===== config.mk =====
export PLATFORM = ihp-sg13g2
export DESIGN_NAME = seg_scan_driver
export DESIGN_NICKNAME = d
export VERILOG_FILES = /design/src/rtl/seg_scan_driver.sv
export SDC_FILE = /design/constraint.sdc
export NUM_CORES = 1
export LEC_CHECK = 0
export ABC_AREA = 1
export BUFFER_PORTS_ARGS = -buffer_cell sg13g2_buf_4
export CAP_MARGIN = 25
export CORE_MARGIN = 24
export CORE_UTILIZATION = 50
export DETAILED_ROUTE_END_ITERATION = 6
export GPL_TIMING_DRIVEN = 0
export PLACE_DENSITY = 0.73
export SETUP_SLACK_MARGIN = 0.3
export SKIP_LAST_GASP = 1
export SYNTH_ARGS = -nofsm -noshare
export SYNTH_HDL_FRONTEND = slang
export SYNTH_SLANG_ARGS = --single-unit

===== constraint.sdc =====
create_clock -name clk -period 2.4 [get_ports clk]
set_input_delay 0.48 -clock clk [delete_from_list [all_inputs] [get_ports clk]]
set_output_delay 0.48 -clock clk [all_outputs]
set_load 0.02 [all_outputs]

===== src/rtl/seg_scan_driver.sv =====
// Binary-to-BCD converter (double dabble) feeding a multiplexed 5-digit 7-segment scanner.
// Optional leading-zero blanking is enabled by defining LEADING_ZERO_BLANK_EN.
module seg_scan_driver #(
    parameter int SCAN_DIV = 1000
) (
    input  logic        clk,
    input  logic        rst,
    input  logic [15:0] value,
    input  logic        load,
    output logic        busy,
    output logic        done,
    output logic [19:0] bcd,
    output logic [6:0]  seg,
    output logic [4:0]  an
);

    typedef enum logic [1:0] {
        IDLE = 2'd0,
        CONV = 2'd1,
        DONE = 2'd2
    } state_t;

    localparam logic [15:0] DIV_MAX = 16'(SCAN_DIV - 1);

    state_t      state_r;
    logic [15:0] shift_r;
    logic [19:0] scratch_r;
    logic [4:0]  bit_cnt_r;
    logic [15:0] presc_r;
    logic [2:0]  idx_r;
    logic [19:0] adj_s;
    logic [3:0]  digit_s;
    logic [6:0]  seg_next_s;

    function automatic logic [19:0] dabble_adjust(input logic [19:0] s);
        logic [19:0] r;
        logic [3:0]  nib;
        r = 20'd0;
        for (int i = 0; i < 5; i++) begin
            nib = s[4*i +: 4];
            if (nib >= 4'd5) begin
                r[4*i +: 4] = nib + 4'd3;
            end else begin
                r[4*i +: 4] = nib;
            end
        end
        return r;
    endfunction

    function automatic logic [6:0] seg_decode(input logic [3:0] d);
        logic [6:0] r;
        case (d)
            4'd0:    r = 7'h3F;
            4'd1:    r = 7'h06;
            4'd2:    r = 7'h5B;
            4'd3:    r = 7'h4F;
            4'd4:    r = 7'h66;
            4'd5:    r = 7'h6D;
            4'd6:    r = 7'h7D;
            4'd7:    r = 7'h07;
            4'd8:    r = 7'h7F;
            4'd9:    r = 7'h6F;
            default: r = 7'h00;
        endcase
        return r;
    endfunction

    function automatic logic [3:0] digit_of(input logic [19:0] b, input logic [2:0] i);
        logic [3:0] r;
        case (i)
            3'd0:    r = b[3:0];
            3'd1:    r = b[7:4];
            3'd2:    r = b[11:8];
            3'd3:    r = b[15:12];
            3'd4:    r = b[19:16];
            default: r = 4'd0;
        endcase
        return r;
    endfunction

    function automatic logic [4:0] one_hot(input logic [2:0] i);
        logic [4:0] r;
        case (i)
            3'd0:    r = 5'b00001;
            3'd1:    r = 5'b00010;
            3'd2:    r = 5'b00100;
            3'd3:    r = 5'b01000;
            3'd4:    r = 5'b10000;
            default: r = 5'b00001;
        endcase
        return r;
    endfunction

`ifdef LEADING_ZERO_BLANK_EN
    // Digit i is blank when it and every higher digit are zero; digit 0 always shows.
    function automatic logic digit_blank(input logic [19:0] b, input logic [2:0] i);
        logic r;
        case (i)
            3'd1:    r = (b[19:4] == 16'd0);
            3'd2:    r = (b[19:8] == 12'd0);
            3'd3:    r = (b[19:12] == 8'd0);
            3'd4:    r = (b[19:16] == 4'd0);
            default: r = 1'b0;
        endcase
        return r;
    endfunction
`endif

    // Nibble correction applied before each shift of the conversion.
    always_comb begin
        adj_s = dabble_adjust(scratch_r);
    end

    // Segment pattern for the digit currently selected by the scan index.
    always_comb begin
        digit_s = digit_of(bcd, idx_r);
`ifdef LEADING_ZERO_BLANK_EN
        if (digit_blank(bcd, idx_r)) begin
            seg_next_s = 7'h00;
        end else begin
            seg_next_s = seg_decode(digit_s);
        end
`else
        seg_next_s = seg_decode(digit_s);
`endif
    end

    // Conversion FSM; bcd only changes in DONE so the display never sees partial results.
    always_ff @(posedge clk or posedge rst) begin
        if (rst) begin
            state_r   <= IDLE;
            busy      <= 1'b0;
            done      <= 1'b0;
            bcd       <= 20'd0;
            shift_r   <= 16'd0;
            scratch_r <= 20'd0;
            bit_cnt_r <= 5'd0;
        end else begin
            done <= 1'b0;
            case (state_r)
                IDLE: begin
                    if (load) begin
                        shift_r   <= value;
                        scratch_r <= 20'd0;
                        bit_cnt_r <= 5'd0;
                        busy      <= 1'b1;
                        state_r   <= CONV;
                    end else begin
                        busy <= 1'b0;
                    end
                end
                CONV: begin
                    scratch_r <= {adj_s[18:0], shift_r[15]};
                    shift_r   <= {shift_r[14:0], 1'b0};
                    bit_cnt_r <= bit_cnt_r + 5'd1;
                    if (bit_cnt_r == 5'd15) begin
                        state_r <= DONE;
                    end else begin
                        state_r <= CONV;
                    end
                end
                DONE: begin
                    bcd     <= scratch_r;
                    done    <= 1'b1;
                    busy    <= 1'b0;
                    state_r <= IDLE;
                end
                default: begin
                    busy    <= 1'b0;
                    state_r <= IDLE;
                end
            endcase
        end
    end

    // Scan prescaler and digit index, free-running regardless of conversions.
    always_ff @(posedge clk or posedge rst) begin
        if (rst) begin
            presc_r <= 16'd0;
            idx_r   <= 3'd0;
        end else if (presc_r >= DIV_MAX) begin
            presc_r <= 16'd0;
            if (idx_r >= 3'd4) begin
                idx_r <= 3'd0;
            end else begin
                idx_r <= idx_r + 3'd1;
            end
        end else begin
            presc_r <= presc_r + 16'd1;
        end
    end

    // Registered digit enable and segment outputs, updated together.
    always_ff @(posedge clk or posedge rst) begin
        if (rst) begin
            an  <= 5'b00001;
            seg <= 7'h3F;
        end else begin
            an  <= one_hot(idx_r);
            seg <= seg_next_s;
        end
    end

endmodule


==> run metrics, run 1 <==
max-slew violation count 0; Worst setup EP type flop; post-synthesis sequential area ratio 0.584; Initial Util 0.525; total gr overflow 0; final wirelength about 14000 µm; CTS Root Cell buf_4; global-route wire length before repair 22200 µm; Slew headroom 0.902; Max Clk Rate roughly 700 MHz; Die Ht between 150 and 200 µm; Setup WS pre-CTS around 800 ps; share of layout cells above drive strength 1 0.158; #FFs+latches synth 90; prevailing post-synth register cell dfrbpq_1; vias in the first global route roughly 3500; DR iter-0 viols ~200; top cell type's share of synthesized area 0.584; antenna cells 0; GRT Overall Usage 0.0662; crit-path most repeated cell nand2_1; Remaining DRCs 0; Avg Vias per Cell a little under 6; worst hold endpoint presc_r[0]$_DFF_PP0_; fin util 0.622; WHS Path Cells 1; die area just under 30000 µm²; Clock Latency Late Sink ~340 ps; first-pass iteration count of the detailed router 4; DR WL Metal3 between 6000 and 7000 µm; CP arrival 1640 ps; # clock sinks 90; routed vias 3378; power per cell area 592 nW/µm²; Worst Path Required between 2000 and 3000 ps; gp weighted congestion a little under 0.5; Worst Path Max Fanout 8; crit share post-route 0.597; commonest non-fill, non-tap cell in the layout dfrbpq_1; cts bufs inserted 17; Synth area leaders dfrbpq_1, nand2_1, a21oi_1; failing checks max-fanout violations; Top Ports 53; synthesized area approximately 7600 µm²; Max Cap Viol 0; TritonCTS clock tree done; RR Endpoint seg[0]$_DFF_PP1_; setup tns final 0 ps; Tapcells 0; Final Hold Fails 0; Design Power about 5.3 mW; Hold WS between 200 and 300 ps; # port buffers 52; worst hold-check path type flop to flop; slowest cell on the critical path nand3_1; Core ar. 14400 µm²; Placed Area 8530 µm²; final worst slack ~970 ps; crit-path max cell delay between 200 and 250 ps; Setup crit start idx_r[1]$_DFFE_PP0P_; area leader, netlist dfrbpq_1; syn avg cell area 16.1 µm²; Clock H-tree levels 4; Clock Skews 3.99 ps; Final nets 590; Distinct cells, synth 29; largest net degree at the start of global routing 17; Period minus WS final 1430 ps; commonest non-fill, non-tap cells in the layout dfrbpq_1, inv_1, nand2_1; outcome finished with violations; Worst VDD drop around 10000 µV; final std cells w/o fill between 500 and 600; syn nets between 400 and 500; critical path launch point type flop; Area Overhead vs Synth 18.6%; max-fanout violation count 1; # setup viols final 0; post-DR wirelength/cell between 20 and 25 µm; wire length on Metal2 a little over 7000 µm; r2r setup slk about 970 ps; Post-CTS Hold Buffers 0; initial antenna violation count 0; hold_sp presc_r[0]$_DFF_PP0_; Die Wd 171 µm; Max clock buf depth 2; antenna-violating nets left 0; std cell rows 31; crit path cell chain buf_16, buf_1, nand3_1, inv_1, nand2_1, o21ai_1, a21oi_1, nand2b_2, inv_4, nand2_1, xnor2_1; setup bufs post-CTS 0; Least-Margin Pin Slew about 250 ps; Design Area, Final around 9000 µm²; dpl hpwl around 11000 µm; worst reg2reg path startpoint idx_r[1]$_DFFE_PP0P_; DR WL Metal4 580 µm; post-synthesis cell count ~470; leak pwr approximately 400 nW; Resized cells post-CTS 0; Reg clk slew, reported paths roughly 30 ps; RSZ-0062 raised after global routing no; WS Path Type flop to flop; yosys warns 1; cells on worst reg2reg path 11; Placed Cells around 550
how the worst max path moves through the flow:
stage                     depth (start not counted)  slack (ps)                     end
after global placement                            2         560    presc_r[2]$_DFF_PP0_
after detailed placement                          8         800  shift_r[7]$_DFFE_PP0P_
final                                            11         970        seg[0]$_DFF_PP1_
after floorplan                                   1         930         an[0]$_DFF_PP1_
after global routing                             10         860        seg[3]$_DFF_PP1_
after CTS                                        11         970        seg[0]$_DFF_PP1_
metal layers:
layer,share of wire,up-vias,GRT usage
Metal5,0,-,0
Metal4,0.042,0,0.00541
Metal3,0.44,94,0.102
Metal2,0.52,1472,0.165
Metal1,-,1812,-
cell type report:
cell class,count,area [µm²]
inverter,76,437
fill,748,5440
clock buffer,17,392
timing repair buffer,83,980
buffer,16,156
clock inverter,6,32.7
multi-input combinational,287,2550
sequential,90,4410
registers in the layout, indices dropped and copies added, names as in the netlist:
register / cells
seg: 7
scratch_r: 20
state_r: 2
bit_cnt_r: 5
idx_r: 3
shift_r: 16
an: 5
presc_r: 10
bcd: 20
busy: 1
done: 1
cells in the mapped netlist, types with 2 or more instances:
cell type	number
nand2b_1	4
nand2_2	5
xnor2_1	2
mux2_1	2
nor3_2	3
buf_1	14
dfrbpq_1	90
nor2_2	3
nor2b_1	4
a21oi_1	44
and2_1	2
nor2b_2	2
nor3_1	13
nand2_1	66
nand4_1	2
nand2b_2	2
o21ai_1	41
nor2_1	45
a22oi_1	20
inv_2	2
a21o_1	6
nand3_1	19
inv_1	72
power breakdown:
| part | switching [mW] | total [mW] | internal, mW |
|---|---|---|---|
| Combinational | 0.874 | 1.48 | 0.603 |
| Clock | 0.361 | 0.871 | 0.510 |
| Sequential | 0.206 | 2.96 | 2.75 |
| Total | 1.44 | 5.31 | 3.87 |
worst max-delay path: cells and delay by family (launching register included):
family	cells	cell delay, ps
flip-flops	1	210
AO/OA/AOI/OAI	2	130
buffers and inverters	4	440
AND/OR/NAND/NOR	4	450
XOR/XNOR	1	90
logic make-up (layout without fill, tap and decap cells):
logic type,after synthesis,count (layout),synth area share
xor gates and xnor gates,2,2,0.00384
muxes,2,2,0.00480
DFF,90,90,0.584
AOI/OAI and AO/OA,111,111,0.141
buffers and inverters,92,198,0.0783
and+or+nand+nor,172,172,0.188
Power figures use the tool's default switching activity.
==> inputs of run 2 (changes only) <==
--- a/config.mk
+++ b/config.mk
@@ -12,7 +12,7 @@
 export CORE_UTILIZATION = 50
 export DETAILED_ROUTE_END_ITERATION = 6
 export GPL_TIMING_DRIVEN = 0
-export PLACE_DENSITY = 0.73
+export PLACE_DENSITY = 0.76
 export SETUP_SLACK_MARGIN = 0.3
 export SKIP_LAST_GASP = 1
 export SYNTH_ARGS = -nofsm -noshare
==> constraint.sdc (replaced) <==
create_clock -name clk -period 1.3 [get_ports clk]
set_input_delay 0.26 -clock clk [delete_from_list [all_inputs] [get_ports clk]]
set_output_delay 0.26 -clock clk [all_outputs]
set_load 0.02 [all_outputs]
==> run 2 against run 1 <==
The flow still finishes with violations (max-fanout violations). Global-route usage increased by 0.17 points. Via count up 7.1%. Non-clock buffer count up 42. Clock-buffer cell count stayed put. Combinational power increased by 150%. Routed wire length rose by 8.7%. Sequential power rose by 85%. Clock skew is 0.92 ps higher. Critical endpoint is now seg[6]$_DFF_PP0_. Largest power group unchanged.
==> run metrics, run 2 (synthesized netlist as in run 1, its figures left out) <==
post-DR wirelength/cell 24.1 µm (+1.3%); Final nets 632 (+7.1%); Top Ports 53 (unchanged); Area Overhead vs Synth 32.2%; Clock Latency Late Sink 340 ps (about the same); global-route wire length before repair 22600 µm (+1.9%); Psw 2.94 mW (+100%); share of layout cells above drive strength 1 0.280 (+0.122); Worst Path Max Fanout 8 (unchanged); CTS Root Cell buf_4; GRT Overall Usage 0.0678 (+0.00170); hold_sp value[0]; total gr overflow 0 (unchanged); Die Wd 171 µm (unchanged); TritonCTS clock tree done; dpl hpwl 10700 µm (-2.8%); Initial Util 0.525 (unchanged); Setup crit start idx_r[1]$_DFFE_PP0P_; Core ar. 14400 µm² (unchanged); DR WL Metal4 578 µm (-0.34%); critical path launch point type flop; # clock sinks 90 (unchanged); Least-Margin Pin Slew 238 ps (-8.91 ps); DR WL Metal3 6410 µm (+6.3%); Comb pwr share 0.338 (+0.060); highest routed layer Metal4; first-pass iteration count of the detailed router 4 (unchanged); final wirelength 14800 µm (+8.7%); registers with the most flip-flops bcd x20, scratch_r x20, shift_r x16; Clock H-tree levels 4 (unchanged); commonest non-fill, non-tap cell in the layout dfrbpq_1; power per cell area 1080 nW/µm² (+82%); Worst Path Required 1520 ps (-1090 ps); Remaining DRCs 0 (unchanged); outcome finished with violations; leak pwr 366 nW (-7.6%); Max clock buf depth 2 (unchanged); failing checks max-fanout violations; antenna cells 0 (unchanged); die area 29200 µm² (unchanged); # setup viols final 0 (unchanged); worst reg2reg path startpoint idx_r[1]$_DFFE_PP0P_; Fill cells 622 (-17%); # port buffers 52 (unchanged); DR iter-0 viols 222 (+13%); routed vias 3618 (+7.1%); antenna-violating nets left 0 (unchanged); largest net degree at the start of global routing 17 (unchanged); WS Path Type flop to flop; crit-path max cell delay 200 ps (-30 ps); max-fanout violation count 1 (unchanged); RSZ-0062 raised after global routing yes; gp weighted congestion 0.503 (+2.4%); Slew headroom 0.905 (+0.00355); Reg clk slew, reported paths 30 ps (about the same); Worst VDD drop 20800 µV (+100%); Sw Share 0.274 (+0.00232); vias in the first global route 3601 (+2.6%); Avg Vias per Cell 5.86 (-0.19%); Final Hold Fails 0 (unchanged); commonest non-fill, non-tap cells in the layout dfrbpq_1, inv_1, buf_4; Post-CTS Hold Buffers 0 (unchanged); Hold WS 91.2 ps (-187 ps); Clock power frac 0.151 (-0.013); worst hold-check path type input pin to flop; Worst setup EP type flop; setup tns final 0 ps (unchanged); max-slew violation count 0 (unchanged); crit share post-route 0.897 (+0.300); CP arrival 1380 ps (-260 ps); initial antenna violation count 0 (unchanged); cts bufs inserted 17 (unchanged); Die Ht 171 µm (unchanged); Max Clk Rate 858 MHz (+23%); std cell rows 31 (unchanged); slowest cell on the critical path dfrbpq_2; internal power 7.80 mW (+100%); Max Cap Viol 0 (unchanged); crit path cell chain buf_16, buf_16, nand3_1, buf_2, nor2b_1, nor3_2, nand2b_2, nor2_2, inv_2, nor2_2, nand2b_1; wire length on Metal2 7850 µm (+11%); Tapcells 0 (unchanged); Sequential Power Share 0.511 (-0.047); Period minus WS final 1170 ps (-266 ps); Clock Skews 4.91 ps (+0.921 ps)
-- run 2: changes by cell type in the layout (fill, tap and decap cells not counted), moves of 6 or more --
cell and change:
buf_16 +7, a21oi_2 +6, nand2_2 +13, inv_1 -8, nor2_2 +8, dfrbpq_1 -11
nor2_1 -8, buf_1 +11, buf_8 +12, buf_4 +7, nand2_1 -13, a21oi_1 -6
dfrbpq_2 +11
-- run 2: area by class of cell --
type	instances	area [µm²]	area share
clock inverters	6	32.7	0.00327
inverters	76	470	0.0471
repair buffers	125	1630	0.164
clock buffers	17	392	0.0393
plain buffers	16	328	0.0329
flip-flops and latches	90	4430	0.444
multi-input cells	287	2700	0.270
-- run 2: metal layers --
metal,up-vias,track usage
Metal1,1898,-
Metal2,1620,0.169
Metal3,100,0.107
Metal4,0,0.00170
Metal5,-,0
-- run 2: critical path, delay by kind of cell, from the launching register on --
kind | cells | cell delay, ps
AND/OR/NAND/NOR | 7 | 540
buffers and inverters | 4 | 320
flip-flops | 1 | 200
-- run 2: through the flow --
step / power, mW / cell area, µm² / instances / setup WS (ps) / util
global placement: 7.98 / 8310 / 521 / 123 / 0.577
floorplan: 7.22 / 7560 / 469 / 322 / -
global route: 11.3 / 9980 / 617 / 76.2 / 0.693
finish: 10.7 / 9980 / 617 / 134 / 0.693
detailed placement: 8.23 / 8530 / 551 / -111 / 0.592
CTS: 10.0 / 9260 / 591 / 185 / 0.643
-- run 2: worst paths after layout --
kind | endpoint | slack, ps | depth (start not counted)
worst max-delay path | seg[6]$_DFF_PP0_ | 130 | 11
worst min-delay path | shift_r[0]$_DFFE_PP0P_ | 90 | 3
worst max register to register | seg[6]$_DFF_PP0_ | 130 | 11
worst min register to register | presc_r[0]$_DFF_PP0_ | 270 | 1
max in group asynchronous | shift_r[13]$_DFFE_PP0P_ | 460 | 5
min in group asynchronous | seg[6]$_DFF_PP0_ | 260 | 3
-- run 2: power groups by stage --
| stage | logic [mW] | registers [mW] | clock network [mW] |
|---|---|---|---|
| finish | 3.63 | 5.49 | 1.63 |
| global route | 3.97 | 5.57 | 1.76 |
| CTS | 2.89 | 5.47 | 1.65 |
| detailed placement | 2.74 | 5.49 | 0 |
| global placement | 2.51 | 5.47 | 0 |
| floorplan | 1.74 | 5.48 | 0 |
-- run 2: what timing repair did --
action | CTS | global route
setup buffers | 17 | 26
setup endpoints to repair | 60 | 61
pin swaps | 10 | 23
resized for setup | 46 | 73
==> inputs of run 3 (changes only) <==
--- a/config.mk
+++ b/config.mk
@@ -6,13 +6,13 @@
 export NUM_CORES = 1
 export LEC_CHECK = 0
 export ABC_AREA = 1
-export BUFFER_PORTS_ARGS = -buffer_cell sg13g2_buf_4
 export CAP_MARGIN = 25
 export CORE_MARGIN = 24
 export CORE_UTILIZATION = 50
 export DETAILED_ROUTE_END_ITERATION = 6
+export DONT_BUFFER_PORTS = 1
 export GPL_TIMING_DRIVEN = 0
-export PLACE_DENSITY = 0.76
+export PLACE_DENSITY = 0.71
 export SETUP_SLACK_MARGIN = 0.3
 export SKIP_LAST_GASP = 1
 export SYNTH_ARGS = -nofsm -noshare
==> run 3 against run 2 <==
The run still ends with max-fanout violations unresolved. Combinational power shrank 25%. Sequential power grew 2%. Final cell count shrank 6.6%. Fmax decreased by 6.1%. Worst setup slack got worse by 75 ps. Flip-flop and latch count did not move. Critical endpoint is now an[1]$_DFF_PP0_. Final area fell by 10%. Via count shrank 0.61%. Clock skew is 1.7 ps lower. First-iteration DRC count up 21%.
==> run metrics, run 3 (synthesized netlist as in run 1, its figures left out) <==
outcome finished with violations; failing checks max-fanout violations; Avg Vias per Cell 6.24 (+6.5%); Final Hold Fails 0 (unchanged); largest net degree at the start of global routing 17 (unchanged); Clock Skews 3.23 ps (-1.68 ps); Core ar. 14400 µm² (unchanged); registers with the most flip-flops bcd x20, scratch_r x20, shift_r x16; initial antenna violation count 0 (unchanged); critical path launch point type flop; Die Ht 171 µm (unchanged); DR WL Metal3 6380 µm (-0.44%); Sequential Power Share 0.562 (+0.051); final wirelength 14700 µm (-0.75%); share of layout cells above drive strength 1 0.186 (-0.0946); Max clock buf depth 2 (unchanged); vias in the first global route 3305 (-8.2%); # port buffers 0 (-100%); cts bufs inserted 17 (unchanged); Worst Path Required 1520 ps (about the same); Worst Path Max Fanout 8 (unchanged); internal power 7.23 mW (-7.4%); RSZ-0062 raised after global routing yes; CP arrival 1460 ps (+80 ps); wire length on Metal2 7550 µm (-3.8%); Max Cap Viol 0 (unchanged); Final nets 591 (-6.5%); total gr overflow 0 (unchanged); # setup viols final 0 (unchanged); Initial Util 0.525 (unchanged); dpl hpwl 10400 µm (-2.1%); Design Area, Final 8990 µm² (-10%); worst hold-check path type input pin to flop; final worst slack 58.5 ps (-75.5 ps); Post-CTS Hold Buffers 0 (unchanged); crit-path max cell delay 200 ps (about the same); std cell rows 31 (unchanged); Slew headroom 0.900 (-0.00540); Area Overhead vs Synth 19.0%; crit-path most repeated cell buf_1; Sw Share 0.276 (+0.00202); Die Wd 171 µm (unchanged); Psw 2.76 mW (-6.4%); die area 29200 µm² (unchanged); DR iter-0 viols 268 (+21%); gp weighted congestion 0.495 (-1.6%); # clock sinks 90 (unchanged); power per cell area 1110 nW/µm² (+3.2%); Period minus WS final 1240 ps (+75.5 ps); Worst setup EP type flop; Max Clk Rate 805 MHz (-6.1%); Remaining DRCs 0 (unchanged); CTS Root Cell buf_4; highest routed layer Metal4; routed vias 3596 (-0.61%); Least-Margin Pin Slew 251 ps (+13.5 ps); post-DR wirelength/cell 25.6 µm (+6.3%); DR WL Metal4 795 µm (+38%); Hold WS 40.6 ps (-50.7 ps); Tapcells 0 (unchanged); antenna cells 0 (unchanged); Clock H-tree levels 4 (unchanged); Reg clk slew, reported paths 30 ps (about the same); Design Power 9.98 mW (-7.1%); global-route wire length before repair 22000 µm (-2.8%); Placed Area 7780 µm² (-8.8%); Clock Latency Late Sink 330 ps (about the same); crit path cell chain buf_16, buf_16, nor3_2, buf_1, buf_1, buf_1, buf_1, buf_1, buf_1, buf_1, buf_1; commonest non-fill, non-tap cells in the layout dfrbpq_1, buf_1, inv_1; WS Path Type flop to flop; Clock power frac 0.163 (+0.012); Worst VDD drop 25000 µV (+20%); leak pwr 403 nW (+10%); GRT Overall Usage 0.0662 (-0.00170); antenna-violating nets left 0 (unchanged); commonest non-fill, non-tap cell in the layout dfrbpq_1; Top Ports 53 (unchanged); TritonCTS clock tree done; max-slew violation count 0 (unchanged); slowest cell on the critical path dfrbpq_2; max-fanout violation count 1 (unchanged); first-pass iteration count of the detailed router 4 (unchanged); Setup WS pre-CTS -118 ps (-7.65 ps); crit share post-route 0.955 (+0.0581); Comb pwr share 0.275 (-0.063)
## run 3: through the flow
step,instances,utilization,setup TNS [ps]
2_1_floorplan,469,-,0
3_3_place_gp,469,0.525,0
3_5_place_dp,500,0.541,-526
4_1_cts,563,0.602,0
5_1_grt,576,0.624,0
6_report,576,0.624,0
## run 3: worst paths after layout
check,startpoint,endpoint,slack [ps],cells past startpoint
setup / recovery,idx_r[1]$_DFFE_PP0P_,an[1]$_DFF_PP0_,60,11
hold / removal,value[0],shift_r[0]$_DFFE_PP0P_,40,2
setup reg to reg,idx_r[1]$_DFFE_PP0P_,an[1]$_DFF_PP0_,60,11
hold reg to reg,bit_cnt_r[4]$_DFFE_PP0P_,state_r[1]$_DFFE_PP0P_,290,1
max in group asynchronous,rst,presc_r[4]$_DFF_PP0_,590,4
min in group asynchronous,rst,scratch_r[2]$_DFFE_PP0P_,390,3
## run 3: critical path: cells and delay by family, from the launching register on
kind	cells	cell delay [ps]
AND/OR/NAND/NOR	1	160
buffers and inverters	10	770
flip-flops	1	200
## run 3: power groups by stage
stage          Sequential, mW  Combinational (mW)  Clock, mW
2_1_floorplan            5.48                1.74          0
3_3_place_gp             5.62                2.09          0
3_5_place_dp             5.65                2.28          0
4_1_cts                  5.62                2.42       1.65
5_1_grt                  5.71                3.09       1.75
6_report                 5.61                2.74       1.63
## run 3: layer usage
layer,vias up,global-route usage
Metal1,1812,-
Metal2,1646,0.169
Metal3,138,0.102
Metal4,0,0.00170
Metal5,-,0
## run 3: area by class of cell
cell class	instances	area (µm²)
Fill cell	698	5410
Sequential cell	90	4420
Multi-Input combinational cell	287	2670
Timing Repair Buffer	84	813
Inverter	76	461
Clock buffer	17	392
Buffer	16	201
Clock inverter	6	32.7
## run 3: repair_timing
item / in CTS / in global routing
pin swaps: 7 / 12
resized for setup: 46 / 46
setup buffers: 40 / 13
endpoints found under the setup margin: 61 / 63
